`config.mk`:
```
export PLATFORM = ihp-sg13g2
export DESIGN_NAME = clk_sw_ctrl
export DESIGN_NICKNAME = d
export VERILOG_FILES = /design/src/rtl/clk_sw_ctrl_pkg.sv /design/src/rtl/clk_sw_rr_arb.sv /design/src/rtl/clk_sw_ctrl.sv
export SDC_FILE = /design/constraint.sdc
export NUM_CORES = 1
export LEC_CHECK = 0
export BUFFER_PORTS_ARGS = -buffer_cell sg13g2_buf_4
export CAP_MARGIN = 30
export CORE_ASPECT_RATIO = 1.5
export CORE_UTILIZATION = 45
export CTS_BUF_LIST = sg13g2_buf_16
export DETAILED_ROUTE_END_ITERATION = 7
export HOLD_SLACK_MARGIN = 0.15
export PLACE_DENSITY_LB_ADDON = 0.3
export SLEW_MARGIN = 20
export SYNTH_ARGS = -nofsm -noshare
export SYNTH_HDL_FRONTEND = slang
export SYNTH_SLANG_ARGS = --single-unit
export TNS_END_PERCENT = 20
```
`constraint.sdc`:
```
create_clock -name clk -period 1.64 [get_ports clk]
set_input_delay 0.164 -clock clk [delete_from_list [all_inputs] [get_ports clk]]
set_output_delay 0.164 -clock clk [all_outputs]
set_load 0.05 [all_outputs]
```
`src/rtl/clk_sw_ctrl_pkg.sv`:
```
// Shared types and constants for the clock-select sequencer.
package clk_sw_ctrl_pkg;

    typedef enum logic [1:0] {
        ST_IDLE   = 2'd0,
        ST_SETTLE = 2'd1,
        ST_HOLD   = 2'd2,
        ST_ACK    = 2'd3
    } state_e;

    localparam int SW_CNT_W = 16;

    function automatic logic [SW_CNT_W-1:0] sat_inc(input logic [SW_CNT_W-1:0] v);
        return (v == '1) ? v : v + SW_CNT_W'(1);
    endfunction

endpackage

```
`src/rtl/clk_sw_rr_arb.sv`:
```
// Combinational round-robin picker: first set request at or above rr_ptr, with wrap.
module clk_sw_rr_arb
    import clk_sw_ctrl_pkg::*;
#(
    parameter int NUM_REQ = 4,
    parameter int IDX_W   = $clog2(NUM_REQ)
) (
    input  logic [NUM_REQ-1:0] req_vld,
    input  logic [IDX_W-1:0]   rr_ptr,
    output logic [NUM_REQ-1:0] gnt,
    output logic [IDX_W-1:0]   gnt_idx
);

    logic           found;
    logic [IDX_W:0] k;

    always_comb begin
        gnt     = '0;
        gnt_idx = '0;
        found   = 1'b0;
        k       = '0;
        for (int i = 0; i < NUM_REQ; i++) begin
            k = {1'b0, rr_ptr} + (IDX_W+1)'(i);
            if (k >= (IDX_W+1)'(NUM_REQ)) begin
                k = k - (IDX_W+1)'(NUM_REQ);
            end
            if (!found && req_vld[k[IDX_W-1:0]]) begin
                found                = 1'b1;
                gnt[k[IDX_W-1:0]]    = 1'b1;
                gnt_idx              = k[IDX_W-1:0];
            end
        end
    end

endmodule

```
`src/rtl/clk_sw_ctrl.sv`:
```
// Owns the glitch-free clock mux select: arbitrates requesters round-robin,
// switches one at a time and acks only after settle + hold have elapsed.
//   state  | meaning
//   IDLE   | waiting for any req_vld; arbitrate and possibly switch
//   SETTLE | clk_sel changed, waiting for the mux synchronisers
//   HOLD   | minimum dwell before the next arbitration
//   ACK    | ack pulse on the output, advance rr_ptr
module clk_sw_ctrl
    import clk_sw_ctrl_pkg::*;
#(
    parameter int NUM_REQ    = 4,
    parameter bit DEF_SEL    = 1'b0,
    parameter int SETTLE_CYC = 16,
    parameter int MIN_HOLD   = 8,
    parameter int CNT_W      = 8
) (
    input  logic                clk,
    input  logic                rst_n,
    input  logic [NUM_REQ-1:0]  req_vld,
    input  logic [NUM_REQ-1:0]  req_sel,
    output logic [NUM_REQ-1:0]  req_ack,
    output logic                clk_sel,
    output logic                busy,
    output logic [SW_CNT_W-1:0] sw_cnt
);

    localparam int IDX_W = $clog2(NUM_REQ);

    state_e               state_q, state_d;
    logic [CNT_W-1:0]     timer_q, timer_d;
    logic [IDX_W-1:0]     rr_ptr_q, rr_ptr_d;
    logic [IDX_W-1:0]     gnt_idx_q, gnt_idx_d;
    logic [NUM_REQ-1:0]   ack_q, ack_d;
    logic                 clk_sel_q, clk_sel_d;
    logic                 busy_q, busy_d;
    logic [SW_CNT_W-1:0]  sw_cnt_q, sw_cnt_d;
    logic [NUM_REQ-1:0]   arb_gnt;
    logic [IDX_W-1:0]     arb_idx;
    logic                 enter_ack;

    clk_sw_rr_arb #(
        .NUM_REQ (NUM_REQ),
        .IDX_W   (IDX_W)
    ) u_arb (
        .req_vld (req_vld),
        .rr_ptr  (rr_ptr_q),
        .gnt     (arb_gnt),
        .gnt_idx (arb_idx)
    );

    always_comb begin
        state_d   = state_q;
        timer_d   = timer_q;
        rr_ptr_d  = rr_ptr_q;
        gnt_idx_d = gnt_idx_q;
        clk_sel_d = clk_sel_q;
        sw_cnt_d  = sw_cnt_q;
        ack_d     = '0;
        enter_ack = 1'b0;
        unique case (state_q)
            ST_IDLE: begin
                if (|req_vld) begin
                    gnt_idx_d = arb_idx;
                    if (req_sel[arb_idx] == clk_sel_q) begin
                        state_d = ST_ACK;
                        ack_d   = arb_gnt;
                    end else begin
                        clk_sel_d = req_sel[arb_idx];
                        sw_cnt_d  = sat_inc(sw_cnt_q);
                        timer_d   = CNT_W'(SETTLE_CYC - 1);
                        state_d   = ST_SETTLE;
                    end
                end
            end
            ST_SETTLE: begin
                if (timer_q == '0) begin
                    if (MIN_HOLD == 0) begin
                        enter_ack = 1'b1;
                    end else begin
                        timer_d = CNT_W'(MIN_HOLD - 1);
                        state_d = ST_HOLD;
                    end
                end else begin
                    timer_d = timer_q - CNT_W'(1);
                end
            end
            ST_HOLD: begin
                if (timer_q == '0) begin
                    enter_ack = 1'b1;
                end else begin
                    timer_d = timer_q - CNT_W'(1);
                end
            end
            ST_ACK: begin
                rr_ptr_d = (gnt_idx_q == IDX_W'(NUM_REQ - 1)) ? '0 : gnt_idx_q + IDX_W'(1);
                state_d  = ST_IDLE;
            end
            default: state_d = ST_IDLE;
        endcase
        // The ack is registered, so a withdrawal is judged on the cycle we enter ACK.
        if (enter_ack) begin
            state_d           = ST_ACK;
            ack_d[gnt_idx_q]  = req_vld[gnt_idx_q];
        end
        busy_d = (state_d != ST_IDLE);
    end

    always_ff @(posedge clk or negedge rst_n) begin
        if (!rst_n) begin
            state_q   <= ST_IDLE;
            timer_q   <= '0;
            rr_ptr_q  <= '0;
            gnt_idx_q <= '0;
            ack_q     <= '0;
            clk_sel_q <= DEF_SEL;
            busy_q    <= 1'b0;
            sw_cnt_q  <= '0;
        end else begin
            state_q   <= state_d;
            timer_q   <= timer_d;
            rr_ptr_q  <= rr_ptr_d;
            gnt_idx_q <= gnt_idx_d;
            ack_q     <= ack_d;
            clk_sel_q <= clk_sel_d;
            busy_q    <= busy_d;
            sw_cnt_q  <= sw_cnt_d;
        end
    end

    assign req_ack = ack_q;
    assign clk_sel = clk_sel_q;
    assign busy    = busy_q;
    assign sw_cnt  = sw_cnt_q;

endmodule

```
==> results of run 1 <==
==> metal layers <==
layer	up-vias	GRT usage [%]
Metal3	57	7.948
Metal2	811	18.54
Metal5	-	0
Metal4	0	0
Metal1	936	-
==> cell families (layout without fill, tap and decap cells) <==
group,count (synthesis),after routing
compound gates,33,33
flops,36,36
mux,5,5
buf+inv,16,81
simple gates,110,110
xor+xnor,19,19
==> cells in the mapped netlist, drive strengths merged <==
library cell  instances
dfrbpq               36
nand4                20
a21oi                15
xnor2                15
nand2b               13
nor2                 13
o21ai                13
buf                  11
nand2                11
and2                 10
nor2b                10
nand3                 9
and3                  6
and4                  5
inv                   5
mux2                  4
nor3                  4
or2                   4
xor2                  4
a21o                  2
a221oi                2
or4                   2
a22oi                 1
mux4                  1
nand3b                1
nor4                  1
or3                   1
==> state kept, by name, summed over array words and instances, names as in the netlist <==
signal / cells
busy: 1
state_q: 2
sw_cnt: 16
req_ack: 4
clk_sel: 1
rr_ptr_q: 2
timer_q: 8
gnt_idx_q: 2
==> worst register-to-register path, delay by kind of cell, from the launching register on <==
kind | cells | stage delay (ps)
AOI/OAI and AO/OA | 2 | 180
xor gates and xnor gates | 2 | 210
buffers and inverters | 4 | 410
DFF | 1 | 180
muxes | 1 | 250
and+or+nand+nor | 2 | 220
==> what timing repair did <==
item                                    in CTS  in global routing
pin swaps                                    1                  4
endpoints found under the setup margin      11                 19
setup buffers                                1                  7
resized for setup                            1                  5
==> per-stage QoR <==
stage / area [µm²] / setup TNS [ps] / cells
after CTS: 4667 / 0 / 277
after global placement: 4217 / 0 / 263
after global routing: 4732 / -398.5 / 284
after floorplan: 3759 / 0 / 219
final: 4732 / 0 / 284
after detailed placement: 4217 / -257.3 / 263
==> final timing paths <==
kind / startpoint / end / slack, ps / cells past startpoint
max reg2reg: rr_ptr_q[0]$_DFFE_PN0P_ / sw_cnt[0]$_DFFE_PN0P_ / 60 / 11
max in group asynchronous: rst_n / sw_cnt[9]$_DFFE_PN0P_ / 1130 / 2
max: rr_ptr_q[0]$_DFFE_PN0P_ / sw_cnt[0]$_DFFE_PN0P_ / 60 / 11
min reg2reg: sw_cnt[11]$_DFFE_PN0P_ / sw_cnt[11]$_DFFE_PN0P_ / 290 / 1
min in group asynchronous: rst_n / sw_cnt[7]$_DFFE_PN0P_ / 220 / 1
min: req_vld[1] / req_ack[1]$_DFF_PN0_ / 190 / 3
==> power by group <==
part / switching, mW / internal [mW] / total (mW)
Clock: 0.301 / 0.803 / 1.10
Sequential: 0.151 / 1.50 / 1.66
Combinational: 0.684 / 0.577 / 1.26
Total: 1.14 / 2.88 / 4.02
==> layout make-up <==
type                       count  area [µm²]  area share (%)
inverter                       5       27.22          0.5752
clock inverter                 4       21.77          0.4601
clock buffer                   9       408.2           8.627
sequential                    36        1767           37.35
multi-input combinational    167        1794           37.92
timing repair buffer          63       713.1           15.07
==> results.py, run 1 <==
metrics = {
    "status": {
        "status": "finished clean",
    },
    "layout": {
        "nFillCells": 440,
        "final_util_pct": 58.40,
        "diodes": 0,
        "final_cell_mix": "34 x dfrbpq_1, 31 x buf_4, 23 x buf_1, 20 x nand4_1, 15 x xnor2_1",
        "layout.nets": 292,
        "area_growth_syn_to_layout_pct": 25.87,
        "drive_above_1_share_pct": 20.42,
        "final_common_cell": "dfrbpq_1",
    },
    "synth": {
        "seq_area_frac_synth_pct": 46.91,
        "synth-seq-cells": 36,
        "synth_fp_nets": 229,
        "avgSynthCellArea_um2": 17.17,
        "yosysWarnings": 1,
        "yosys.area_share.simple_pct": 28.38,
        "netlist_instances": 219,
        "yosysUniqueCellTypes": 34,
        "synth_comb_area_leader": "simple AND/OR/NAND/NOR gates",
        "synth-compound-area-share_pct": 8.638,
        "synth.top_cell.area_share_pct": 46.91,
        "synth-xor-area-share_pct": 7.336,
        "synth_area_mm2": 0.003759,
        "muxShareOfSynthArea_pct": 2.944,
        "yosys-top-cells-area": "dfrbpq_1 47%, nand4_1 5.8%, xnor2_1 5.8%",
        "synth_top_area_cell": "dfrbpq_1",
    },
    "drt": {
        "wl_per_cell_um": 23.76,
        "postRouteAntennaNets": 0,
        "metal3_wirelength_mm": 2.619,
        "drt-metal2-wl_mm": 3.866,
        "firstDrtPassIters": 4,
        "routed-wl-metal4_um": 263,
        "top_layer": "Metal4",
        "drcViolationCount": 0,
        "drt_iter0_drc": 153,
        "vias": 1804,
        "via_per_inst": 6.352,
        "wl_mm": 6.748,
    },
    "timing": {
        "period_minus_slack_ps": 1581,
        "drv_fanout": 0,
        "maxSlewHeadroom_pct": 85.74,
        "setup_ws_ps": 58.87,
        "rsz0062_at_grt": "yes",
        "hold_viol_final": 0,
        "fin_hold_ws_ps": 191.6,
        "clock_skew_ps": 3.190,
        "finalMaxSlewViolations": 0,
        "setup_violations": 0,
        "max_freq_ghz": 0.6325,
        "fin_crit_sh_pct": 96.41,
        "worst_slew_pin_slew_ps": 357.5,
    },
    "critical_path": {
        "cpMaxStageDelayCell": "mux4_1",
        "crit_chain": "nor2b_2, a21oi_2, a221oi_1, buf_2, mux4_1, xor2_1, buf_2, buf_8, buf_1, nand3_1, xnor2_1",
        "worstPathArrival_ps": 1620,
        "cp_num_buf_inv": 4,
        "worstPathRequired_ps": 1680,
        "crit_path_end_kind": "flop",
        "cp-start-kind": "flop",
        "cp_max_fo": 8,
        "cp_top_family": "buffers and inverters",
        "criticalPathCategory": "flop to flop",
        "critPathMaxStageDelay_ps": 250,
        "critical_path.most_common_cell": "buf_2",
    },
    "floorplan": {
        "io_pins": 32,
        "start_util_pct": 46.39,
        "num_rows": 29,
        "nWellTaps": 0,
        "dieArea_mm2": 0.01611,
        "fp.dieH_um": 146.9,
        "core_area_mm2": 0.008103,
        "fp.dieW_um": 109.6,
    },
    "global_routing": {
        "overflow": 0,
        "antenna_found_initial": 0,
        "grt_pass1_wl_mm": 10.99,
        "grt_usage_pct": 6.245,
        "grt_pass1_vias": 1686,
        "grt_max_degree": 9,
    },
    "placement": {
        "dp_slack_ps": -71.70,
        "place_congestion": 0.4867,
        "io_buffers": 31,
        "hpwl_mm": 5.180,
    },
    "power": {
        "power-per-cell-area_mw_per_mm2": 849.6,
        "power_mw": 4.020,
        "p_leak_nw": 242.8,
        "ir_drop_mv": 10.41,
    },
    "cts": {
        "cts_root_buffer": "buf_16",
        "clock_path_buffers": 2,
        "tritoncts": "built",
        "cts_max_level": 3,
        "postCtsHoldBufs": 0,
        "clock_latency_ps": 160,
        "clock-sinks": 36,
        "clkTransAtPathRegs_ps": 20,
        "cts_made_buffers": 9,
    },
    "hold_path": {
        "min_path_type": "input pin to flop",
    },
    "run": {
        "maxCapViolCount": 0,
    },
}
No activity file was read; power rests on OpenSTA's default activity.
==> inputs of run 2 (changes only) <==
Settings changed: CORE_UTILIZATION 45 to 52, GPL_TIMING_DRIVEN set to 0.
==> results.py, run 2 (synthesized netlist as in run 1, its figures left out) <==
metrics = {
    "cts": {
        "clock_latency_ps": 160,
        "tritoncts": "built",
        "cts_made_buffers": 9,
        "cts_max_level": 3,
        "clock-sinks": 36,
        "clkTransAtPathRegs_ps": 20,
        "cts_root_buffer": "buf_16",
        "clock_path_buffers": 2,
    },
    "power": {
        "p_sw_share_pct": 28.08,
        "intPower_mw": 3.235,
        "pwr-share-clk_pct": 24.6,
        "p_comb_share_pct": 38.9,
        "power_mw": 4.499,
        "p_leak_nw": 169.3,
        "power-per-cell-area_mw_per_mm2": 891.3,
        "p_switching_mw": 1.263,
        "seqPwrFrac_pct": 36.5,
        "ir_drop_mv": 7.898,
    },
    "status": {
        "status": "finished, violations left",
        "violations": "negative setup slack",
    },
    "floorplan": {
        "fp.dieH_um": 139.1,
        "dieArea_mm2": 0.01453,
        "num_rows": 27,
        "fp.dieW_um": 104.4,
        "start_util_pct": 53.29,
        "nWellTaps": 0,
        "core_area_mm2": 0.007054,
        "io_pins": 32,
    },
    "layout": {
        "largest_register_ffs": 16,
        "multi_input_area_mm2": 0.001798,
        "diodes": 0,
        "drive_above_1_share_pct": 21.62,
        "final_util_pct": 71.55,
        "area_growth_syn_to_layout_pct": 34.27,
        "nFillCells": 323,
        "fin_area_mm2": 0.005048,
        "layout.nets": 304,
        "seq_area_mm2": 0.001767,
        "final_common_cell": "dfrbpq_1",
        "fin_cells": 296,
        "final_cell_mix": "34 x dfrbpq_1, 31 x buf_1, 31 x buf_4, 20 x nand4_1, 15 x xnor2_1",
    },
    "timing": {
        "drv_fanout": 0,
        "setup_violations": 17,
        "finalMaxSlewViolations": 0,
        "period_minus_slack_ps": 1724,
        "rsz0062_at_grt": "yes",
        "clock_skew_ps": 3.968,
        "setup_ws_ps": -83.88,
        "maxSlewHeadroom_pct": 88.57,
        "hold_viol_final": 0,
        "fin_crit_sh_pct": 105.1,
        "max_freq_ghz": 0.5801,
        "worst_slew_pin_slew_ps": 286.7,
    },
    "placement": {
        "placed_cells": 266,
        "dp_slack_ps": -482.4,
        "place_congestion": 0.4816,
        "hpwl_mm": 5.412,
        "io_buffers": 30,
        "place_area_mm2": 0.004318,
    },
    "critical_path": {
        "criticalPathCategory": "flop to flop",
        "crit_path_end_kind": "flop",
        "worstPathRequired_ps": 1680,
        "cp-start-kind": "flop",
        "worstPathArrival_ps": 1760,
        "setup.worst_path.start": "rr_ptr_q[1]$_DFFE_PN0P_",
        "reg2reg_from": "rr_ptr_q[1]$_DFFE_PN0P_",
        "cp_max_fo": 8,
    },
    "hold_path": {
        "min_from": "req_vld[1]",
        "min_path_type": "input pin to flop",
    },
    "global_routing": {
        "overflow": 0,
        "grt_max_degree": 9,
        "grt_pass1_wl_mm": 11.64,
        "grt_usage_pct": 7.423,
        "antenna_found_initial": 0,
        "grt_pass1_vias": 1870,
    },
    "drt": {
        "via_per_inst": 6.405,
        "routed-wl-metal4_um": 332,
        "vias": 1896,
        "drt-metal2-wl_mm": 4.170,
        "firstDrtPassIters": 4,
        "wl_per_cell_um": 24.50,
        "drt_iter0_drc": 230,
        "wl_mm": 7.253,
        "drcViolationCount": 0,
        "postRouteAntennaNets": 0,
        "metal3_wirelength_mm": 2.750,
    },
    "run": {
        "maxCapViolCount": 0,
    },
}
-- run 2: cell count changes in the layout (fill, tap and decap cells not counted) --
cell,delta
a21oi_1,-2
nor4_1,+1
nor2b_1,-1
nor4_2,-1
buf_1,+8
buf_2,-5
buf_16,+4
a21oi_2,+2
buf_8,+5
nor2b_2,+1
-- run 2: path summary, 6_finish.rpt --
path / endpoint / slack [ps] / depth (start not counted)
worst max register to register: sw_cnt[12]$_DFFE_PN0P_ / -80 / 11
worst max-delay path: sw_cnt[12]$_DFFE_PN0P_ / -80 / 11
max in group asynchronous: sw_cnt[9]$_DFFE_PN0P_ / 590 / 4
min in group asynchronous: timer_q[4]$_DFFE_PN0P_ / 490 / 2
worst min register to register: sw_cnt[13]$_DFFE_PN0P_ / 290 / 1
worst min-delay path: req_ack[1]$_DFF_PN0_ / 190 / 3
-- run 2: what timing repair did --
action,in CTS,in global routing
pin swaps,4,7
setup buffers,16,5
endpoints found under the setup margin,28,26
hold endpoints to repair,0,0
resized for setup,20,8
hold buffers,0,0
-- run 2: layout make-up --
type                       instances  area share, %
sequential                        36          35.01
inverter                           5         0.5392
buffer                            11          3.774
timing repair buffer              64          16.53
clock buffer                       9          8.088
multi-input combinational        167          35.62
clock inverter                     4         0.4313
-- run 2: through the flow --
step / hold WS [ps] / setup TNS (ps)
6_report: 194.9 / -893.8
5_1_grt: 189.5 / -2938
4_1_cts: 181.1 / -511.5
3_5_place_dp: 282.3 / -8485
3_3_place_gp: 279.2 / -1275
2_1_floorplan: 260.7 / 0
-- run 2: power groups by stage --
stage	Sequential, mW	Combinational [mW]	Clock (mW)
6_report	1.64	1.75	1.11
5_1_grt	1.67	1.87	1.15
4_1_cts	1.64	1.66	1.12
3_5_place_dp	1.64	1.30	0
3_3_place_gp	1.64	1.21	0
2_1_floorplan	1.72	0.836	0
-- run 2: routing by layer --
layer / track usage (%) / part of all wire [%] / vias to the layer above
Metal1: - / - / 965
Metal2: 21.45 / 57 / 874
Metal3: 9.464 / 38 / 57
Metal4: 0.2636 / 4.6 / 0
Metal5: 0 / 0 / -
-- run 2: critical path: stages (launching register included) --
cell,delay [ps]
dfrbpq_2,190
buf_8,80
nor2b_2,60
a21oi_2,40
a221oi_1,150
buf_2,130
mux4_1,250
xor2_1,240
buf_8,150
buf_16,70
nand4_1,120
xnor2_1,120
==> inputs of run 3 (changes only) <==
Settings changed: GPL_TIMING_DRIVEN 0 to not set.
==> results.py, run 3 (synthesized netlist as in run 1, its figures left out) <==
metrics = {
    "status": {
        "status": "finished clean",
    },
    "timing": {
        "clock_skew_ps": 2.668,
        "tns_ps": 0,
        "setup_ws_ps": 57.23,
        "period_minus_slack_ps": 1583,
        "max_freq_ghz": 0.6318,
        "maxSlewHeadroom_pct": 90.00,
        "worst_slew_pin_slew_ps": 250.7,
        "hold_viol_final": 0,
        "finalMaxSlewViolations": 0,
        "fin_crit_sh_pct": 96.51,
        "rsz0062_at_grt": "yes",
        "setup_violations": 0,
        "drv_fanout": 0,
    },
    "global_routing": {
        "grt_pass1_vias": 1805,
        "grt_pass1_wl_mm": 11.08,
        "grt_usage_pct": 6.878,
        "overflow": 0,
        "grt_max_degree": 9,
        "antenna_found_initial": 0,
    },
    "layout": {
        "layout.nets": 302,
        "final_common_cell": "buf_1",
        "nFillCells": 350,
        "diodes": 0,
        "fin_area_mm2": 0.004824,
        "drive_above_1_share_pct": 18.71,
        "final_cell_mix": "35 x buf_1, 34 x dfrbpq_1, 31 x buf_4, 20 x nand4_1, 15 x xnor2_1",
        "largest_register_ffs": 16,
        "area_growth_syn_to_layout_pct": 28.33,
        "final_util_pct": 68.39,
    },
    "cts": {
        "tritoncts": "built",
        "cts_max_level": 3,
        "clock_latency_ps": 160,
        "cts_root_buffer": "buf_16",
        "clock-sinks": 36,
        "cts_made_buffers": 9,
        "clock_path_buffers": 2,
        "clkTransAtPathRegs_ps": 20,
    },
    "floorplan": {
        "nWellTaps": 0,
        "io_pins": 32,
        "start_util_pct": 53.29,
        "num_rows": 27,
        "core_area_mm2": 0.007054,
        "dieArea_mm2": 0.01453,
        "fp.dieH_um": 139.1,
        "fp.dieW_um": 104.4,
    },
    "drt": {
        "metal3_wirelength_mm": 2.619,
        "drt_iter0_drc": 124,
        "vias": 1870,
        "drt-metal2-wl_mm": 3.750,
        "routed-wl-metal4_um": 400,
        "drcViolationCount": 0,
        "firstDrtPassIters": 4,
        "via_per_inst": 6.361,
        "postRouteAntennaNets": 0,
        "wl_per_cell_um": 23.03,
        "wl_mm": 6.770,
    },
    "power": {
        "ir_drop_mv": 11.05,
        "p_leak_nw": 173.8,
        "power-per-cell-area_mw_per_mm2": 853.6,
    },
    "hold_path": {
        "min_path_type": "input pin to flop",
    },
    "critical_path": {
        "crit_path_end_kind": "flop",
        "critPathMaxStageDelay_ps": 250,
        "criticalPathCategory": "flop to flop",
        "critical_path.most_common_cell": "buf_2",
        "worstPathRequired_ps": 1680,
        "crit_chain": "nor2b_2, a21oi_2, a221oi_1, buf_2, mux4_1, xor2_1, buf_2, buf_8, nand4_1, mux2_1",
        "cp-start-kind": "flop",
        "cpMaxStageDelayCell": "mux4_1",
        "worstPathArrival_ps": 1620,
        "cp_max_fo": 4,
    },
    "placement": {
        "hpwl_mm": 4.948,
        "dp_slack_ps": -5.200,
        "place_congestion": 0.4851,
        "io_buffers": 31,
        "place_area_mm2": 0.004228,
    },
    "run": {
        "maxCapViolCount": 0,
    },
}
-- run 3: cell count changes in the layout (fill, tap and decap cells not counted), sizes merged --
| cell | delta |
|---|---|
| buf | -2 |
-- run 3: worst max-delay path: cells and delay by family (launching register included) --
kind / cells / cell delay [ps]
AO/OA/AOI/OAI: 2 / 160
buffers and inverters: 3 / 330
flip-flops: 1 / 180
multiplexers: 2 / 420
XOR/XNOR: 1 / 110
AND/OR/NAND/NOR: 2 / 250
-- run 3: cell type report --
cell class / instances / area, µm² / area share (%)
Inverter: 5 / 27.22 / 0.5641
Timing Repair Buffer: 73 / 811.0 / 16.81
Clock buffer: 9 / 408.2 / 8.462
Sequential cell: 36 / 1767 / 36.63
Clock inverter: 4 / 21.77 / 0.4513
Multi-Input combinational cell: 167 / 1789 / 37.08
-- run 3: stage by stage --
step	std cells	hold WS [ps]	power [mW]
2_1_floorplan	219	260.7	2.560
3_3_place_gp	265	279.4	2.801
3_5_place_dp	265	288.9	2.831
4_1_cts	279	186.2	3.955
5_1_grt	294	197.2	4.317
6_report	294	199.2	4.118
-- run 3: final timing paths --
path / startpoint / cells after the start / end / slack, ps
worst max-delay path: rr_ptr_q[0]$_DFFE_PN0P_ / 10 / sw_cnt[14]$_DFFE_PN0P_ / 60
worst min-delay path: req_vld[1] / 3 / req_ack[1]$_DFF_PN0_ / 200
worst max register to register: rr_ptr_q[0]$_DFFE_PN0P_ / 10 / sw_cnt[14]$_DFFE_PN0P_ / 60
worst min register to register: sw_cnt[6]$_DFFE_PN0P_ / 1 / sw_cnt[6]$_DFFE_PN0P_ / 290
max in group asynchronous: rst_n / 2 / rr_ptr_q[0]$_DFFE_PN0P_ / 1130
min in group asynchronous: rst_n / 1 / timer_q[3]$_DFFE_PN0P_ / 220
-- run 3: report_power, final --
group / switching, mW / total, mW / internal [mW]
Clock: 0.295 / 1.10 / 0.803
Combinational: 0.712 / 1.36 / 0.651
Sequential: 0.153 / 1.66 / 1.51
Total: 1.16 / 4.12 / 2.96
-- run 3: per-layer routing --
metal	track usage [%]	vias up	part of all wire, %
Metal5	0	-	0
Metal4	0.09885	0	5.9
Metal3	8.809	70	39
Metal2	19.97	843	55
Metal1	-	957	-
-- run 3: repair_timing --
action                     in CTS  in global routing
setup buffers                   1                 15
pin swaps                       1                  3
hold buffers                    0                  0
setup endpoints to repair       6                 12
resized for setup               1                  6
